--- config.mk ---
export PLATFORM = ihp-sg13g2
export DESIGN_NAME = uart_tx_engine
export DESIGN_NICKNAME = d
export VERILOG_FILES = /design/src/rtl/uart_tx_engine.sv
export SDC_FILE = /design/constraint.sdc
export NUM_CORES = 1
export LEC_CHECK = 0
export ABC_CLOCK_PERIOD_IN_PS = 3300
export BUFFER_PORTS_ARGS = -buffer_cell sg13g2_buf_1
export CAP_MARGIN = 20
export CORE_UTILIZATION = 29
export CTS_CLUSTER_DIAMETER = 100
export DETAILED_ROUTE_END_ITERATION = 10
export GPL_ROUTABILITY_DRIVEN = 0
export HOLD_SLACK_MARGIN = 0.08
export MAX_ROUTING_LAYER = Metal4
export PLACE_DENSITY = 0.52
export SKIP_CTS_REPAIR_TIMING = 1
export SYNTH_ARGS = -nofsm -noshare
export SYNTH_HDL_FRONTEND = slang
export SYNTH_SLANG_ARGS = --single-unit
--- constraint.sdc ---
create_clock -name clk_tx -period 3.3 [get_ports clk_tx]
set_input_delay 0.165 -clock clk_tx [delete_from_list [all_inputs] [get_ports clk_tx]]
set_output_delay 0.165 -clock clk_tx [all_outputs]
set_load 0.05 [all_outputs]
--- src/rtl/uart_tx_engine.sv ---
// uart_tx_engine
// Serial back end of the debug-unit print path. Bytes arrive from the print
// stage over a valid/ready handshake. They are buffered in a small FIFO and
// sent on txd as 8N1 UART frames, LSB first.
//
// Ports
//   clk_tx      in   transmit clock
//   rst         in   asynchronous reset, active-high
//   vld_tx      in   d_tx holds a valid byte
//   d_tx        in   byte to send (8 bits)
//   rdy_tx      out  FIFO can accept a byte (= not full)
//   txd         out  UART serial line, idle high, registered
//   busy        out  frame in progress or FIFO non-empty
//   fifo_level  out  current FIFO occupancy ($clog2(FIFO_DEPTH)+1 bits)
//   dbg_state   out  FSM state (0 IDLE, 1 START, 2 DATA, 3 STOP)
//
// Handshake: a byte transfers on every rising clk_tx edge where vld_tx and
// rdy_tx are both high. rdy_tx depends only on registered occupancy, so it
// never depends on vld_tx in the same cycle. When rdy_tx is low, vld_tx is
// ignored. The producer must then hold d_tx stable until the transfer happens.
module uart_tx_engine #(
  parameter int CLK_HZ     = 100_000_000,
  parameter int BAUD       = 115200,
  parameter int FIFO_DEPTH = 4
) (
  input  logic                        clk_tx,
  input  logic                        rst,
  input  logic                        vld_tx,
  input  logic [7:0]                  d_tx,
  output logic                        rdy_tx,
  output logic                        txd,
  output logic                        busy,
  output logic [$clog2(FIFO_DEPTH):0] fifo_level,
  output logic [1:0]                  dbg_state
);

  localparam int DIV   = CLK_HZ / BAUD;
  localparam int CNT_W = (DIV > 1) ? $clog2(DIV) : 1;
  localparam int PTR_W = $clog2(FIFO_DEPTH);
  localparam int LVL_W = PTR_W + 1;

  typedef enum logic [1:0] {
    S_IDLE  = 2'd0,
    S_START = 2'd1,
    S_DATA  = 2'd2,
    S_STOP  = 2'd3
  } state_t;

  // FIFO storage and bookkeeping
  logic [7:0]       r_mem [FIFO_DEPTH];
  logic [PTR_W-1:0] r_wr_ptr;
  logic [PTR_W-1:0] r_rd_ptr;
  logic [LVL_W-1:0] r_level;
  logic             w_push;
  logic             w_pop;
  logic             w_empty;
  logic [7:0]       w_head;

  // FSM / shifter state
  state_t           r_state;
  state_t           w_state_nxt;
  logic [CNT_W-1:0] r_cnt;
  logic [CNT_W-1:0] w_cnt_nxt;
  logic [2:0]       r_bit_idx;
  logic [2:0]       w_bit_idx_nxt;
  logic [7:0]       r_shift;
  logic [7:0]       w_shift_nxt;
  logic             r_txd;
  logic             w_txd_d;
  logic             w_bit_end;

  // Full/empty come from the occupancy count, never from pointer compare.
  assign w_empty = (r_level == '0);
  assign rdy_tx  = (r_level != LVL_W'(FIFO_DEPTH));
  assign w_push  = vld_tx & rdy_tx;
  assign w_head  = r_mem[r_rd_ptr];

  always_ff @(posedge clk_tx) begin
    if (w_push) r_mem[r_wr_ptr] <= d_tx;
  end

  always_ff @(posedge clk_tx or posedge rst) begin
    if (rst) begin
      r_wr_ptr <= '0;
      r_rd_ptr <= '0;
      r_level  <= '0;
    end else begin
      if (w_push) r_wr_ptr <= r_wr_ptr + 1'b1;
      if (w_pop)  r_rd_ptr <= r_rd_ptr + 1'b1;
      case ({w_push, w_pop})
        2'b10:   r_level <= r_level + 1'b1;
        2'b01:   r_level <= r_level - 1'b1;
        default: r_level <= r_level;
      endcase
    end
  end

  assign w_bit_end = (r_cnt == CNT_W'(DIV - 1));

  // Next-state logic. w_txd_d is the line level for the current state. It is
  // registered into r_txd, so txd lags the state by one cycle. Every state
  // still lasts exactly DIV cycles, so each bit period stays exact.
  always_comb begin
    w_state_nxt   = r_state;
    w_cnt_nxt     = r_cnt;
    w_bit_idx_nxt = r_bit_idx;
    w_shift_nxt   = r_shift;
    w_txd_d       = 1'b1;
    w_pop         = 1'b0;
    case (r_state)
      S_IDLE: begin
        w_cnt_nxt = '0;
        if (!w_empty) begin
          w_pop       = 1'b1;
          w_shift_nxt = w_head;
          w_state_nxt = S_START;
        end
      end
      S_START: begin
        w_txd_d   = 1'b0;
        w_cnt_nxt = w_bit_end ? '0 : r_cnt + 1'b1;
        if (w_bit_end) begin
          w_bit_idx_nxt = 3'd0;
          w_state_nxt   = S_DATA;
        end
      end
      S_DATA: begin
        w_txd_d   = r_shift[0];
        w_cnt_nxt = w_bit_end ? '0 : r_cnt + 1'b1;
        if (w_bit_end) begin
          w_shift_nxt   = {1'b0, r_shift[7:1]};
          w_bit_idx_nxt = r_bit_idx + 3'd1;
          if (r_bit_idx == 3'd7) w_state_nxt = S_STOP;
        end
      end
      S_STOP: begin
        w_txd_d   = 1'b1;
        w_cnt_nxt = w_bit_end ? '0 : r_cnt + 1'b1;
        if (w_bit_end) begin
          // Chain straight into the next frame when data is waiting.
          if (!w_empty) begin
            w_pop       = 1'b1;
            w_shift_nxt = w_head;
            w_state_nxt = S_START;
          end else begin
            w_state_nxt = S_IDLE;
          end
        end
      end
      default: w_state_nxt = S_IDLE;
    endcase
  end

  always_ff @(posedge clk_tx or posedge rst) begin
    if (rst) begin
      r_state   <= S_IDLE;
      r_cnt     <= '0;
      r_bit_idx <= 3'd0;
      r_shift   <= 8'd0;
      r_txd     <= 1'b1;
    end else begin
      r_state   <= w_state_nxt;
      r_cnt     <= w_cnt_nxt;
      r_bit_idx <= w_bit_idx_nxt;
      r_shift   <= w_shift_nxt;
      r_txd     <= w_txd_d;
    end
  end

  assign txd        = r_txd;
  assign busy       = (r_state != S_IDLE) | ~w_empty;
  assign fifo_level = r_level;
  assign dbg_state  = r_state;

endmodule

==> metrics.sh, run 1 <==
POST_SYNTH_MAIN_AREA_CONTRIBUTORS='sg13g2_dfrbpq_1, sg13g2_mux2_1, sg13g2_mux4_1'
TIMING.HOLD.WORST_PATH_DEPTH=3
DIE-AREA_UM2=29530
CLOCK-ROOT-BUFFER='sg13g2_buf_4'
WORST-PATH-STAGES=5
GRT_START_MAX_NET_PINS=17
TIMING.CRITICAL_PATH.MODE_CELL='sg13g2_mux2_1'
TOTAL_LEAKAGE_POWER_nW=769.2
CLK_LATENCY_PS=330
CTS_BUFFER_DEPTH=2
HTREE_NUM_LEVELS=4
ANT_NETS=0
INITIAL_UTILIZATION_PCT=30.11
GRT_OVERFLOW=0
TIMING.REG2REG.WORST_PATH_DEPTH=5
DR.PASS1.ITERS=4
POST_DETAILED_ROUTE_VIA_TO_CELL_RATIO=5.971
FINAL-HOLD-VIOLATION-COUNT=0
SYNTHMOSTINSTANTIATEDCELL='sg13g2_dfrbpq_1'
VIOLATIONS='max-fanout violations'
NUMBER_OF_VIOLATIONS_OF_THE_MAX_CAPACITANCE_LIMIT=0
CRITPATHMAXFANOUT=8
TIMING.CRITICAL_PATH.FROM_TYPE='flop'
CP_DATA_ARRIVAL_TIME_PS=1810
SLEW_HEADROOM_PCT=70.13
DRIVE_ABOVE_1_SHARE_PCT=7.029
GRT_SETUP_UNREPAIRED='false'
SYNTHDISTINCTLIBCELLS=30
FLOORPLAN.DIE.WIDTH_UM=171.8
DIE-HEIGHT_UM=171.8
CP-STARTPOINT='r_cnt[5]$_DFF_PP0_'
DRTITER0DRC=104
PRE_CTS_SLACK_PS=1661
FMAXACHIEVABLE_GHz=0.6255
CRITPATHTOPFAMILY='compound AO/OA/AOI/OAI gates'
MAX-VDD-IR-DROP_mV=3.443
FIN_UTIL_PCT=34.94
INITIAL_ANTENNA_VIOLATION_COUNT=0
HOLD_PATH.CLASS='in -> reg'
CLKSINKCOUNT=63
ROW_COUNT=35
DRV_FANOUT=1
RUN_STATUS='complete, but fails checks'
SYNTH_TOP_CELL_BY_AREA='sg13g2_dfrbpq_1'
STDCELL_AREA_UM2=6301
TIMING.REG2REG.SETUP_SLACK_PS=1700
WORST_R2R_END='r_shift[0]$_DFFE_PP0P_'
FINAL.MIN_CLOCK_PERIOD_PS=1599
N_ANTENNA_CELL=0
NUMCTSBUFFERS=17
GRT_PASS1_WL_MM=12.24
CP.REQUIRED_PS=3510
YS_SEQ_AREA_SHARE_PCT=56.83
TIMING.FINAL.CRIT_SHARE_PCT=48.45
CTS_TREE='done'
BUFFER_PORTS.INSERTED=18
VIA_COUNT_OF_THE_FIRST_GLOBAL_ROUTING_PASS=2024
SETUP_TOTAL_NEGATIVE_SLACK_PS=0
YS_TOP_CELLS_BY_COUNT='sg13g2_dfrbpq_1, sg13g2_mux2_1, sg13g2_nor2_1'
VIAS=1869
FILLERINSTANCES=1141
MULTI_INPUT_COMBINATIONAL_CELL_AREA_UM2=2185
FINALWORSTSETUPSLACK_PS=1701
WORST_SETUP_HOLD_PATH_CLK_SLEW_PS=30
MEAN_ROUTED_WIRELENGTH_PER_CELL_UM=24.43
CP-END-KIND='flop'
PLACED_INSTANCE_AREA_UM2=5757
SYN2LAYOUT_AREA_GROWTH_PCT=16.04
CP_SLOWEST_CELL='sg13g2_o21ai_1'
IO_PINS=19
FINAL_NETS=325
POST-LAYOUT-TOTAL-POWER_mW=2.401
CRIT_PATH_CELL_TRACE='and4_1 > nand4_1 > mux2_1 > o21ai_1 > mux2_1'
SYNTH.AVG_CELL_AREA_UM2=23.01
TIMING.RR.START='r_cnt[5]$_DFF_PP0_'
YS_SEQ_ELEMENTS=63
ROUTED_WIRELENGTH_MM=7.646
CRITICAL_PATH.MAX_STAGE_DELAY_PS=440
WORST_SLEW_PIN_SLEW_PS=749.0
WORST_CLOCK_SKEW_PS=2.800
GRT.TOTAL_USAGE_PCT=5.320
AREAL_POWER_DENSITY_OVER_THE_CELLS_nW_PER_UM2=381.0
WELL_TAP_COUNT=0
SYNTH_TOP_FLOP_CELL='sg13g2_dfrbpq_1'
MAPPEDNETLISTAREA_UM2=5430
CP-ENDPOINT='r_shift[0]$_DFFE_PP0P_'
SYNTHESIS.INSTANCES=236
YOSYS_WARNINGS=1
SETUP_VIOLATIONS=0
SEQCELLAREA_UM2=3086
BUFS_AND_INVS_ON_WORST_PATH=0
FLOORPLAN.CORE_AREA_UM2=18040
DETAILEDPLACEMENTHPWL_MM=5.442
WORST-SETUP-PATH-TYPE='reg -> reg'
NETLIST.AREA_LEADER.SHARE_PCT=56.83
DETAIL_ROUTE.DRC_VIOLATIONS=0
SLEW_VIOLATIONS=0
==> cells in the final DEF (no fill, tap or decap), types with 2 or more instances in the layout <==
cell                  synthesis  layout
sg13g2_a21oi_1                5       5
sg13g2_and2_1                 7       7
sg13g2_and3_1                 2       2
sg13g2_buf_1                  3      28
sg13g2_buf_8                  1      16
sg13g2_dfrbpq_1              63      63
sg13g2_dlygate4sd3_1          0       9
sg13g2_inv_1                  8       9
sg13g2_mux2_1                51      51
sg13g2_mux4_1                 8       8
sg13g2_nand2_1                9       9
sg13g2_nand2b_1               3       3
sg13g2_nand3_1                4       4
sg13g2_nand4_1                6       6
sg13g2_nor2_1                18      18
sg13g2_nor3_1                 2       2
sg13g2_nor3_2                 2       2
sg13g2_nor4_1                 2       2
sg13g2_o21ai_1               12      12
sg13g2_or2_1                  2       2
sg13g2_tiehi                  1      32
sg13g2_xnor2_1               10      10
sg13g2_xor2_1                 6       6
==> flip-flops by register name, summed over array words and instances, names as in the netlist <==
| register | cells |
|---|---|
| r_bit_idx | 3 |
| r_shift | 8 |
| r_rd_ptr | 2 |
| txd | 1 |
| dbg_state | 2 |
| r_cnt | 10 |
| fifo_level | 3 |
| r_wr_ptr | 2 |
| r_mem | 32 |
==> per-layer routing <==
layer   vias to the layer above  global-route usage [%]  wire (um)
Metal5                        -                       -          0
Metal3                        6                   6.717       3714
Metal4                        0                       0         17
Metal1                     1012                       -          -
Metal2                      851                   8.849       3914
==> power by group <==
group / internal, mW / switching, mW
Combinational: 0.247 / 0.156
Sequential: 1.34 / 0.0922
Clock: 0.365 / 0.203
Total: 1.95 / 0.452
==> logic make-up after synthesis <==
group	Yosys count	share of synthesized area, %
compound gates	19	3.375
xor+xnor	16	4.277
other cells	1	0.1336
flops	63	56.83
simple gates	60	9.923
mux	59	22.65
buf+inv	18	2.807
==> layout make-up <==
cell class | count | share of cell area [%]
Multi-Input combinational cell | 154 | 34.67
Sequential cell | 63 | 48.98
Clock inverter | 1 | 0.08638
Tie cell | 32 | 3.686
Timing Repair Buffer | 37 | 5.557
Clock buffer | 17 | 6.219
Inverter | 9 | 0.8062
==> tightest hold or removal path, delay by kind of cell <==
kind                      cells  cell delay [ps]
buffers and inverters         1              120
and+or+nand+nor               1               80
xor gates and xnor gates      1               60
==> worst min path at each step <==
stage                       startpoint                 endpoint  slack [ps]
4_1_cts                        d_tx[1]    r_mem[3][1]$_DFFE_PP_          50
3_5_place_dp   r_rd_ptr[1]$_DFFE_PP0P_  r_rd_ptr[1]$_DFFE_PP0P_         270
3_3_place_gp   r_rd_ptr[1]$_DFFE_PP0P_  r_rd_ptr[1]$_DFFE_PP0P_         270
6_report                        vld_tx  r_wr_ptr[0]$_DFFE_PP0P_         130
2_1_floorplan   r_shift[0]$_DFFE_PP0P_            txd$_DFF_PP1_         260
5_1_grt                         vld_tx  r_wr_ptr[0]$_DFFE_PP0P_         150
==> stage by stage <==
stage                     hold WS, ps  std cells
after floorplan                 257.2        267
after global placement          266.3        286
after detailed placement        271.5        286
after CTS                       54.02        304
after global routing            150.6        313
final                           134.3        313
Note: power is estimated with default switching activity, not from simulation.
==> run 2: changes to the inputs <==
--- a/config.mk
+++ b/config.mk
@@ -5,7 +5,8 @@
 export SDC_FILE = /design/constraint.sdc
 export NUM_CORES = 1
 export LEC_CHECK = 0
-export ABC_CLOCK_PERIOD_IN_PS = 3300
+export ABC_AREA = 1
+export ABC_CLOCK_PERIOD_IN_PS = 1310
 export BUFFER_PORTS_ARGS = -buffer_cell sg13g2_buf_1
 export CAP_MARGIN = 20
 export CORE_UTILIZATION = 29
@@ -14,7 +15,7 @@
 export GPL_ROUTABILITY_DRIVEN = 0
 export HOLD_SLACK_MARGIN = 0.08
 export MAX_ROUTING_LAYER = Metal4
-export PLACE_DENSITY = 0.52
+export PLACE_DENSITY = 0.53
 export SKIP_CTS_REPAIR_TIMING = 1
 export SYNTH_ARGS = -nofsm -noshare
 export SYNTH_HDL_FRONTEND = slang
==> constraint.sdc (replaced) <==
create_clock -name clk_tx -period 1.31 [get_ports clk_tx]
set_input_delay 0.0655 -clock clk_tx [delete_from_list [all_inputs] [get_ports clk_tx]]
set_output_delay 0.0655 -clock clk_tx [all_outputs]
set_load 0.05 [all_outputs]
==> run 2 against run 1 <==
  * The run still ends with max-fanout violations unresolved
  * Worst hold slack got worse by 61 ps
  * Total power grew 150%
  * Fmax up 36%
  * Combinational power increased by 130%
  * Worst setup slack got worse by 1600 ps
  * Routed wire length is 17% higher
  * Sequential cell count did not move
  * Clock skew about the same
  * Clock-buffer cell count unchanged
  * Largest power group unchanged
==> metrics.sh, run 2 <==
NUMPLACEDINSTANCES=408  # +43%
FILLERINSTANCES=1193  # +4.6%
NUMCTSBUFFERS=17  # unchanged
YS_SEQ_ELEMENTS=63  # unchanged
DRIVE_ABOVE_1_SHARE_PCT=10.76  # +3.7 points
INITIAL_ANTENNA_VIOLATION_COUNT=0  # unchanged
BUFFER_PORTS.INSERTED=18  # unchanged
SLEW_HEADROOM_PCT=90.27  # +20 points
POST-LAYOUT-TOTAL-POWER_mW=5.902  # +150%
ROUTED-WL-METAL3_MM=4.262  # +15%
MEAN_ROUTED_WIRELENGTH_PER_CELL_UM=20.49  # -16%
CP_DATA_ARRIVAL_TIME_PS=1370  # -440 ps
NETLIST.AREA_LEADER.SHARE_PCT=56.47  # -0.36 points
CP.REQUIRED_PS=1510  # -2000 ps
DETAIL_ROUTE.DRC_VIOLATIONS=0  # unchanged
TOTAL_LEAKAGE_POWER_nW=753.2  # -2.1%
HOLD_PATH.CLASS='in -> async'
POST_SYNTH_MAIN_AREA_CONTRIBUTORS='sg13g2_dfrbpq_1, sg13g2_o21ai_1, sg13g2_nand2_1'
LARGEST_REGISTER='r_mem'
YS_SEQ_AREA_SHARE_PCT=56.47  # -0.36 points
GRT.TOTAL_USAGE_PCT=6.126  # +0.81 points
FLOORPLAN.CORE_AREA_UM2=18100  # +0.35%
SYNTH_TOP_CELL_BY_AREA='sg13g2_dfrbpq_1'
DR.PASS1.ITERS=4  # unchanged
TIMING.FINAL.CRIT_SHARE_PCT=89.75  # +41 points
MAX-VDD-IR-DROP_mV=23.23  # +570%
CRITPATHMAXFANOUT=6  # -2
TIMING.REG2REG.SETUP_SLACK_PS=130  # -1570 ps
ROUTED_WIRELENGTH_MM=8.955  # +17%
SETUP_VIOLATIONS=0  # unchanged
FLOORPLAN.DIE.WIDTH_UM=172.3  # +0.25%
VIOLATIONS='max-fanout violations'
SYNTHMOSTINSTANTIATEDCELL='sg13g2_o21ai_1'
MOST_COMMON_CELL_AFTER_LAYOUT_FILL_AND_TAPS_ASIDE='sg13g2_o21ai_1'
WORST_R2R_END='r_mem[0][4]$_DFFE_PP_'
CLOCK-ROOT-BUFFER='sg13g2_buf_4'
DRV_FANOUT=1  # unchanged
INITIAL_UTILIZATION_PCT=30.20  # +0.085 points
GRT_START_MAX_NET_PINS=17  # unchanged
HTREE_NUM_LEVELS=4  # unchanged
FINAL.MIN_CLOCK_PERIOD_PS=1176  # -423.0 ps
NUMBER_OF_VIOLATIONS_OF_THE_MAX_CAPACITANCE_LIMIT=0  # unchanged
CLK_LATENCY_PS=330  # about the same
POST_DETAILED_ROUTE_VIA_TO_CELL_RATIO=5.446  # -8.8%
WORST-SETUP-PATH-TYPE='reg -> reg'
WELL_TAP_COUNT=0  # unchanged
MULTI_INPUT_COMBINATIONAL_CELL_AREA_UM2=1934  # -11%
DRTITER0DRC=99  # -4.8%
AREAL_POWER_DENSITY_OVER_THE_CELLS_nW_PER_UM2=915.3  # +140%
DIE-HEIGHT_UM=172.3  # +0.25%
METAL4_WIRE_LENGTH_UM=171  # +910%
DIE-AREA_UM2=29680  # +0.51%
FINAL-HOLD-VIOLATION-COUNT=0  # unchanged
SYNTHDISTINCTLIBCELLS=24  # -20%
N_ANTENNA_CELL=0  # unchanged
SEQCELLAREA_UM2=3086  # unchanged
MAPPEDNETLISTAREA_UM2=5465  # +0.63%
CTS_TREE='done'
WORST_SETUP_HOLD_PATH_CLK_SLEW_PS=30  # about the same
FINAL_NETS=449  # +38%
SYNTH_TOP_FLOP_CELL='sg13g2_dfrbpq_1'
GRT_OVERFLOW=0  # unchanged
TIMING.REG2REG.WORST_PATH_DEPTH=7  # +2
VIAS=2380  # +27%
VIA_COUNT_OF_THE_FIRST_GLOBAL_ROUTING_PASS=2490  # +23%
ANT_NETS=0  # unchanged
WORST_SLEW_PIN_SLEW_PS=243.9  # -505.1 ps
WORST_CLOCK_SKEW_PS=3.107  # +0.3070 ps
LARGEST_REG_FLOPS=32  # unchanged
CTS_BUFFER_DEPTH=2  # unchanged
FINAL_CELL_COUNT_NO_FILL=437  # +40%
MOST-COMMON-LAYOUT-CELLS='sg13g2_o21ai_1, sg13g2_dfrbpq_1, sg13g2_nand2_1'
TIMING.RR.START='fifo_level[0]$_DFFE_PP0P_'
SYNTHESIS.INSTANCES=344  # +46%
IO_PINS=19  # unchanged
YOSYS_WARNINGS=1  # unchanged
ROW_COUNT=35  # unchanged
DETAILEDPLACEMENTHPWL_MM=6.836  # +26%
FMAXACHIEVABLE_GHz=0.8505  # +36%
YS_TOP_CELLS_BY_COUNT='sg13g2_o21ai_1, sg13g2_dfrbpq_1, sg13g2_nand2_1'
SLEW_VIOLATIONS=0  # unchanged
GRT_PASS1_WL_MM=14.59  # +19%
SYNTH.AVG_CELL_AREA_UM2=15.89  # -31%
SETUP_TOTAL_NEGATIVE_SLACK_PS=0  # unchanged
RUN_STATUS='complete, but fails checks'
METAL2WIRELENGTH_MM=4.521  # +16%
SYN2LAYOUT_AREA_GROWTH_PCT=17.99
TIMING.CRITICAL_PATH.FROM_TYPE='flop'
BIGGESTREGSBYFLOPS='r_mem: 32 flops, r_cnt: 10 flops, r_shift: 8 flops'
CP-END-KIND='flop'
CLKSINKCOUNT=63  # unchanged
[run 2: cell types whose count changed after synthesis, moves of 4 or more]
cell            delta
sg13g2_a21oi_1    +18
sg13g2_and2_1      -6
sg13g2_inv_1      +42
sg13g2_mux2_1     -50
sg13g2_mux4_1      -8
sg13g2_nand2_1    +45
sg13g2_nand2_2    +11
sg13g2_nand3_1    +10
sg13g2_nand4_1     -5
sg13g2_nor2_2      +5
sg13g2_nor3_1      +7
sg13g2_o21ai_1    +53
sg13g2_xnor2_1     -4
sg13g2_xor2_1      -5
[run 2: worst max-delay path: stages (launching register included)]
cell and delay, ps:
sg13g2_dfrbpq_1 240, sg13g2_nor2_2 80, sg13g2_nand2_2 40, sg13g2_nand2_2 90, sg13g2_inv_1 110, sg13g2_nand3_1 190
sg13g2_buf_1 170, sg13g2_o21ai_1 110
[run 2: per-layer routing]
metal   vias up  global-route usage [%]  share of wire [%]
Metal1     1315                       -                  -
Metal2     1038                   9.939                 50
Metal3       27                   7.896                 48
Metal4        0                 0.04601                1.9
Metal5        -                       -                  0
[run 2: final cells by class]
class	count	share of cell area (%)
clock buffer	17	6.078
clock inverter	1	0.08441
inverter	53	4.671
multi-input combinational	216	29.99
sequential	63	47.86
tie	32	3.602
timing repair buffer	55	7.710
[run 2: worst max path at each step]
stage / startpoint / endpoint / cells past startpoint
finish: fifo_level[0]$_DFFE_PP0P_ / r_mem[0][4]$_DFFE_PP_ / 7
global route: fifo_level[0]$_DFFE_PP0P_ / r_mem[0][1]$_DFFE_PP_ / 7
CTS: fifo_level[0]$_DFFE_PP0P_ / r_mem[0][4]$_DFFE_PP_ / 7
detailed placement: fifo_level[0]$_DFFE_PP0P_ / r_mem[0][4]$_DFFE_PP_ / 7
global placement: fifo_level[0]$_DFFE_PP0P_ / r_mem[0][4]$_DFFE_PP_ / 7
floorplan: fifo_level[0]$_DFFE_PP0P_ / r_mem[0][0]$_DFFE_PP_ / 8
[run 2: power breakdown]
part           internal (mW)  switching [mW]  total, mW
combinational          0.350           0.584      0.934
sequential              3.31           0.199       3.51
clock                  0.921           0.537       1.46
total                   4.58            1.32       5.90
[run 2: metrics by stage]
| stage | setup slack (ps) | utilization, % | area, um2 | hold slack, ps |
|---|---|---|---|---|
| 2_1_floorplan | 53.96 | - | 5690 | 204.4 |
| 3_3_place_gp | 199.0 | 32.54 | 5890 | 268.7 |
| 3_5_place_dp | 142.4 | 32.54 | 5890 | 275.0 |
| 4_1_cts | 125.4 | 34.74 | 6287 | -37.75 |
| 5_1_grt | -0.1729 | 35.63 | 6448 | 82.85 |
| 6_report | 134.2 | 35.63 | 6448 | 73.60 |
[run 2: cells by family (layout without fill, tap and decap cells)]
logic type	count (synthesis)	count (layout)	share of synthesized area (%)
other cells	1	32	0.1328
mux	1	1	0.3320
compound gates	89	89	14.87
xor+xnor	7	7	1.859
flops	63	63	56.47
simple gates	119	119	18.33
buf+inv	64	126	8.001
==> run 3: changes to the inputs <==
==> constraint.sdc (replaced) <==
create_clock -name clk_tx -period 1.31 [get_ports clk_tx]
set_input_delay 0.393 -clock clk_tx [delete_from_list [all_inputs] [get_ports clk_tx]]
set_output_delay 0.393 -clock clk_tx [all_outputs]
set_load 0.05 [all_outputs]
==> run 3 against run 2 <==
  * Total power grew 0.49%
  * Register-to-register slack improved by 30 ps
  * Non-clock buffer count increased by 2
  * Clock-buffer cell count unchanged
  * Clock power is essentially flat
  * Highest routed layer unchanged
  * Critical path type is now reg -> out
  * The run still ends with max-fanout violations unresolved
  * Critical path depth shrank 3
  * Routed wire length shrank 4.2%
  * Utilization unchanged
  * Largest cell class unchanged
  * Final cell count grew 0.46%
  * Via count shrank 0.92%
==> metrics.sh, run 3 (same netlist as run 2, synthesis figures left out) <==
BUFFER_PORTS.INSERTED=18  # unchanged
TOTAL_LEAKAGE_POWER_nW=749.2  # -0.54%
ROUTED_WIRELENGTH_MM=8.578  # -4.2%
FINAL_NETS=451  # +0.45%
CP.REQUIRED_PS=920  # -590 ps
MIN-DELAY-START='r_wr_ptr[0]$_DFFE_PP0P_'
VIOLATIONS='max-fanout violations'
CRITICAL_PATH.MAX_STAGE_DELAY_PS=210  # -30 ps
CP-END-KIND='output port'
PRE_CTS_SLACK_PS=80.88  # -61.48 ps
DETAIL_ROUTE.DRC_VIOLATIONS=0  # unchanged
FINALWORSTSETUPSLACK_PS=31.63  # -102.6 ps
CRIT_PATH_CELL_TRACE='nor2_2 > buf_1 > nand2_2 > buf_8'
N_ANTENNA_CELL=0  # unchanged
IO_PINS=19  # unchanged
ANT_NETS=0  # unchanged
FLOORPLAN.CORE_AREA_UM2=18100  # unchanged
NUMCTSBUFFERS=17  # unchanged
FINAL-HOLD-VIOLATION-COUNT=0  # unchanged
WORST_HOLD_SLACK_PS=281.2  # +207.6 ps
TIMING.RR.START='fifo_level[0]$_DFFE_PP0P_'
CRITPATHMAXFANOUT=6  # unchanged
DIE-HEIGHT_UM=172.3  # unchanged
WORST_CLOCK_SKEW_PS=9.131  # +6.024 ps
TIMING.REG2REG.WORST_PATH_DEPTH=9  # +2
VIAS=2358  # -0.92%
DRTITER0DRC=75  # -24%
HTREE_NUM_LEVELS=4  # unchanged
CP_SLOWEST_CELL='sg13g2_dfrbpq_2'
DRIVE_ABOVE_1_SHARE_PCT=12.07  # +1.3 points
WORST_SETUP_HOLD_PATH_CLK_SLEW_PS=30  # about the same
INITIAL_UTILIZATION_PCT=30.20  # unchanged
WORST-PATH-STAGES=4  # -3
CTS_BUFFER_DEPTH=2  # unchanged
SLEW_VIOLATIONS=0  # unchanged
WELL_TAP_COUNT=0  # unchanged
FMAXACHIEVABLE_GHz=0.7822  # -8.0%
MEAN_ROUTED_WIRELENGTH_PER_CELL_UM=19.54  # -4.6%
MOST-COMMON-LAYOUT-CELLS='sg13g2_o21ai_1, sg13g2_dfrbpq_1, sg13g2_nand2_1'
AREAL_POWER_DENSITY_OVER_THE_CELLS_nW_PER_UM2=919.8  # +0.49%
POST_DETAILED_ROUTE_VIA_TO_CELL_RATIO=5.371  # -1.4%
CLK_LATENCY_PS=330  # about the same
DR.PASS1.ITERS=4  # unchanged
BIGGESTREGSBYFLOPS='r_mem: 32 flops, r_cnt: 10 flops, r_shift: 8 flops'
RUN_STATUS='complete, but fails checks'
GRT.TOTAL_USAGE_PCT=5.893  # -0.23 points
CP-STARTPOINT='fifo_level[0]$_DFFE_PP0P_'
SLEW_HEADROOM_PCT=91.10  # +0.83 points
SEQCELLAREA_UM2=3090  # +0.12%
GRT_PASS1_WL_MM=14.21  # -2.6%
SETUP_VIOLATIONS=0  # unchanged
VIA_COUNT_OF_THE_FIRST_GLOBAL_ROUTING_PASS=2470  # -0.80%
MULTI_INPUT_COMBINATIONAL_CELL_AREA_UM2=1941  # +0.38%
CLKSINKCOUNT=63  # unchanged
GRT_SETUP_UNREPAIRED='true'
CLOCK-ROOT-BUFFER='sg13g2_buf_4'
DIE-AREA_UM2=29680  # unchanged
GRT_OVERFLOW=0  # unchanged
FILLERINSTANCES=1215  # +1.8%
SYN2LAYOUT_AREA_GROWTH_PCT=17.99  # unchanged
WORST_SLEW_PIN_SLEW_PS=223.2  # -20.70 ps
SETUP_TOTAL_NEGATIVE_SLACK_PS=0  # unchanged
ROW_COUNT=35  # unchanged
INITIAL_ANTENNA_VIOLATION_COUNT=0  # unchanged
DRV_FANOUT=1  # unchanged
CTS_TREE='done'
MAX-VDD-IR-DROP_mV=16.84  # -27%
POST-LAYOUT-TOTAL-POWER_mW=5.931  # +0.49%
CP_DATA_ARRIVAL_TIME_PS=890  # -480 ps
LARGEST_REGISTER='r_mem'
GRT_START_MAX_NET_PINS=17  # unchanged
FINAL.MIN_CLOCK_PERIOD_PS=1278  # +102.6 ps
FLOORPLAN.DIE.WIDTH_UM=172.3  # unchanged
TIMING.FINAL.CRIT_SHARE_PCT=97.59  # +7.8 points
LARGEST_REG_FLOPS=32  # unchanged
BUFS_AND_INVS_ON_WORST_PATH=2  # unchanged
NUMBER_OF_VIOLATIONS_OF_THE_MAX_CAPACITANCE_LIMIT=0  # unchanged
WORST-SETUP-PATH-TYPE='reg -> out'
MOST_COMMON_CELL_AFTER_LAYOUT_FILL_AND_TAPS_ASIDE='sg13g2_o21ai_1'
TIMING.HOLD.WORST_PATH_DEPTH=1
CRITPATHTOPFAMILY='flip-flops'
HOLD_PATH.CLASS='reg -> reg'
TIMING.CRITICAL_PATH.FROM_TYPE='flop'
DETAILEDPLACEMENTHPWL_MM=6.630  # -3.0%
==> run 3: per-layer routing <==
metal	vias to the layer above	wire length [um]	global-route usage [%]	part of all wire (%)
Metal1	1318	-	-	-
Metal2	1028	4524	9.663	53
Metal3	12	4030	7.549	47
Metal4	0	23	0	0.27
Metal5	-	0	-	0
==> run 3: report_power, final <==
| group | internal [mW] | switching (mW) | total (mW) |
|---|---|---|---|
| combinational | 0.386 | 0.597 | 0.983 |
| clock | 0.920 | 0.521 | 1.44 |
| sequential | 3.32 | 0.190 | 3.51 |
==> run 3: through the flow <==
stage	std cells	cell area (um2)	util, %
6_report	439	6448	35.63
5_1_grt	439	6448	35.63
4_1_cts	430	6336	35.01
3_5_place_dp	412	5939	32.81
3_3_place_gp	412	5939	32.81
2_1_floorplan	375	5690	-
==> run 3: cell type report <==
type | instances | area share (%)
inverters | 53 | 4.699
clock buffers | 17 | 6.078
repair buffers | 57 | 7.513
tie cells | 32 | 3.602
flip-flops and latches | 63 | 47.92
clock inverters | 1 | 0.08441
multi-input cells | 216 | 30.11
==> run 3: worst paths after layout <==
kind                            slack [ps]                       to
worst max-delay path                    30                   rdy_tx
worst min-delay path                   280  r_wr_ptr[0]$_DFFE_PP0P_
worst max register to register         160    r_mem[0][7]$_DFFE_PP_
worst min register to register         280  r_wr_ptr[0]$_DFFE_PP0P_
max in group asynchronous              640   r_shift[3]$_DFFE_PP0P_
min in group asynchronous              360       r_cnt[0]$_DFF_PP0_
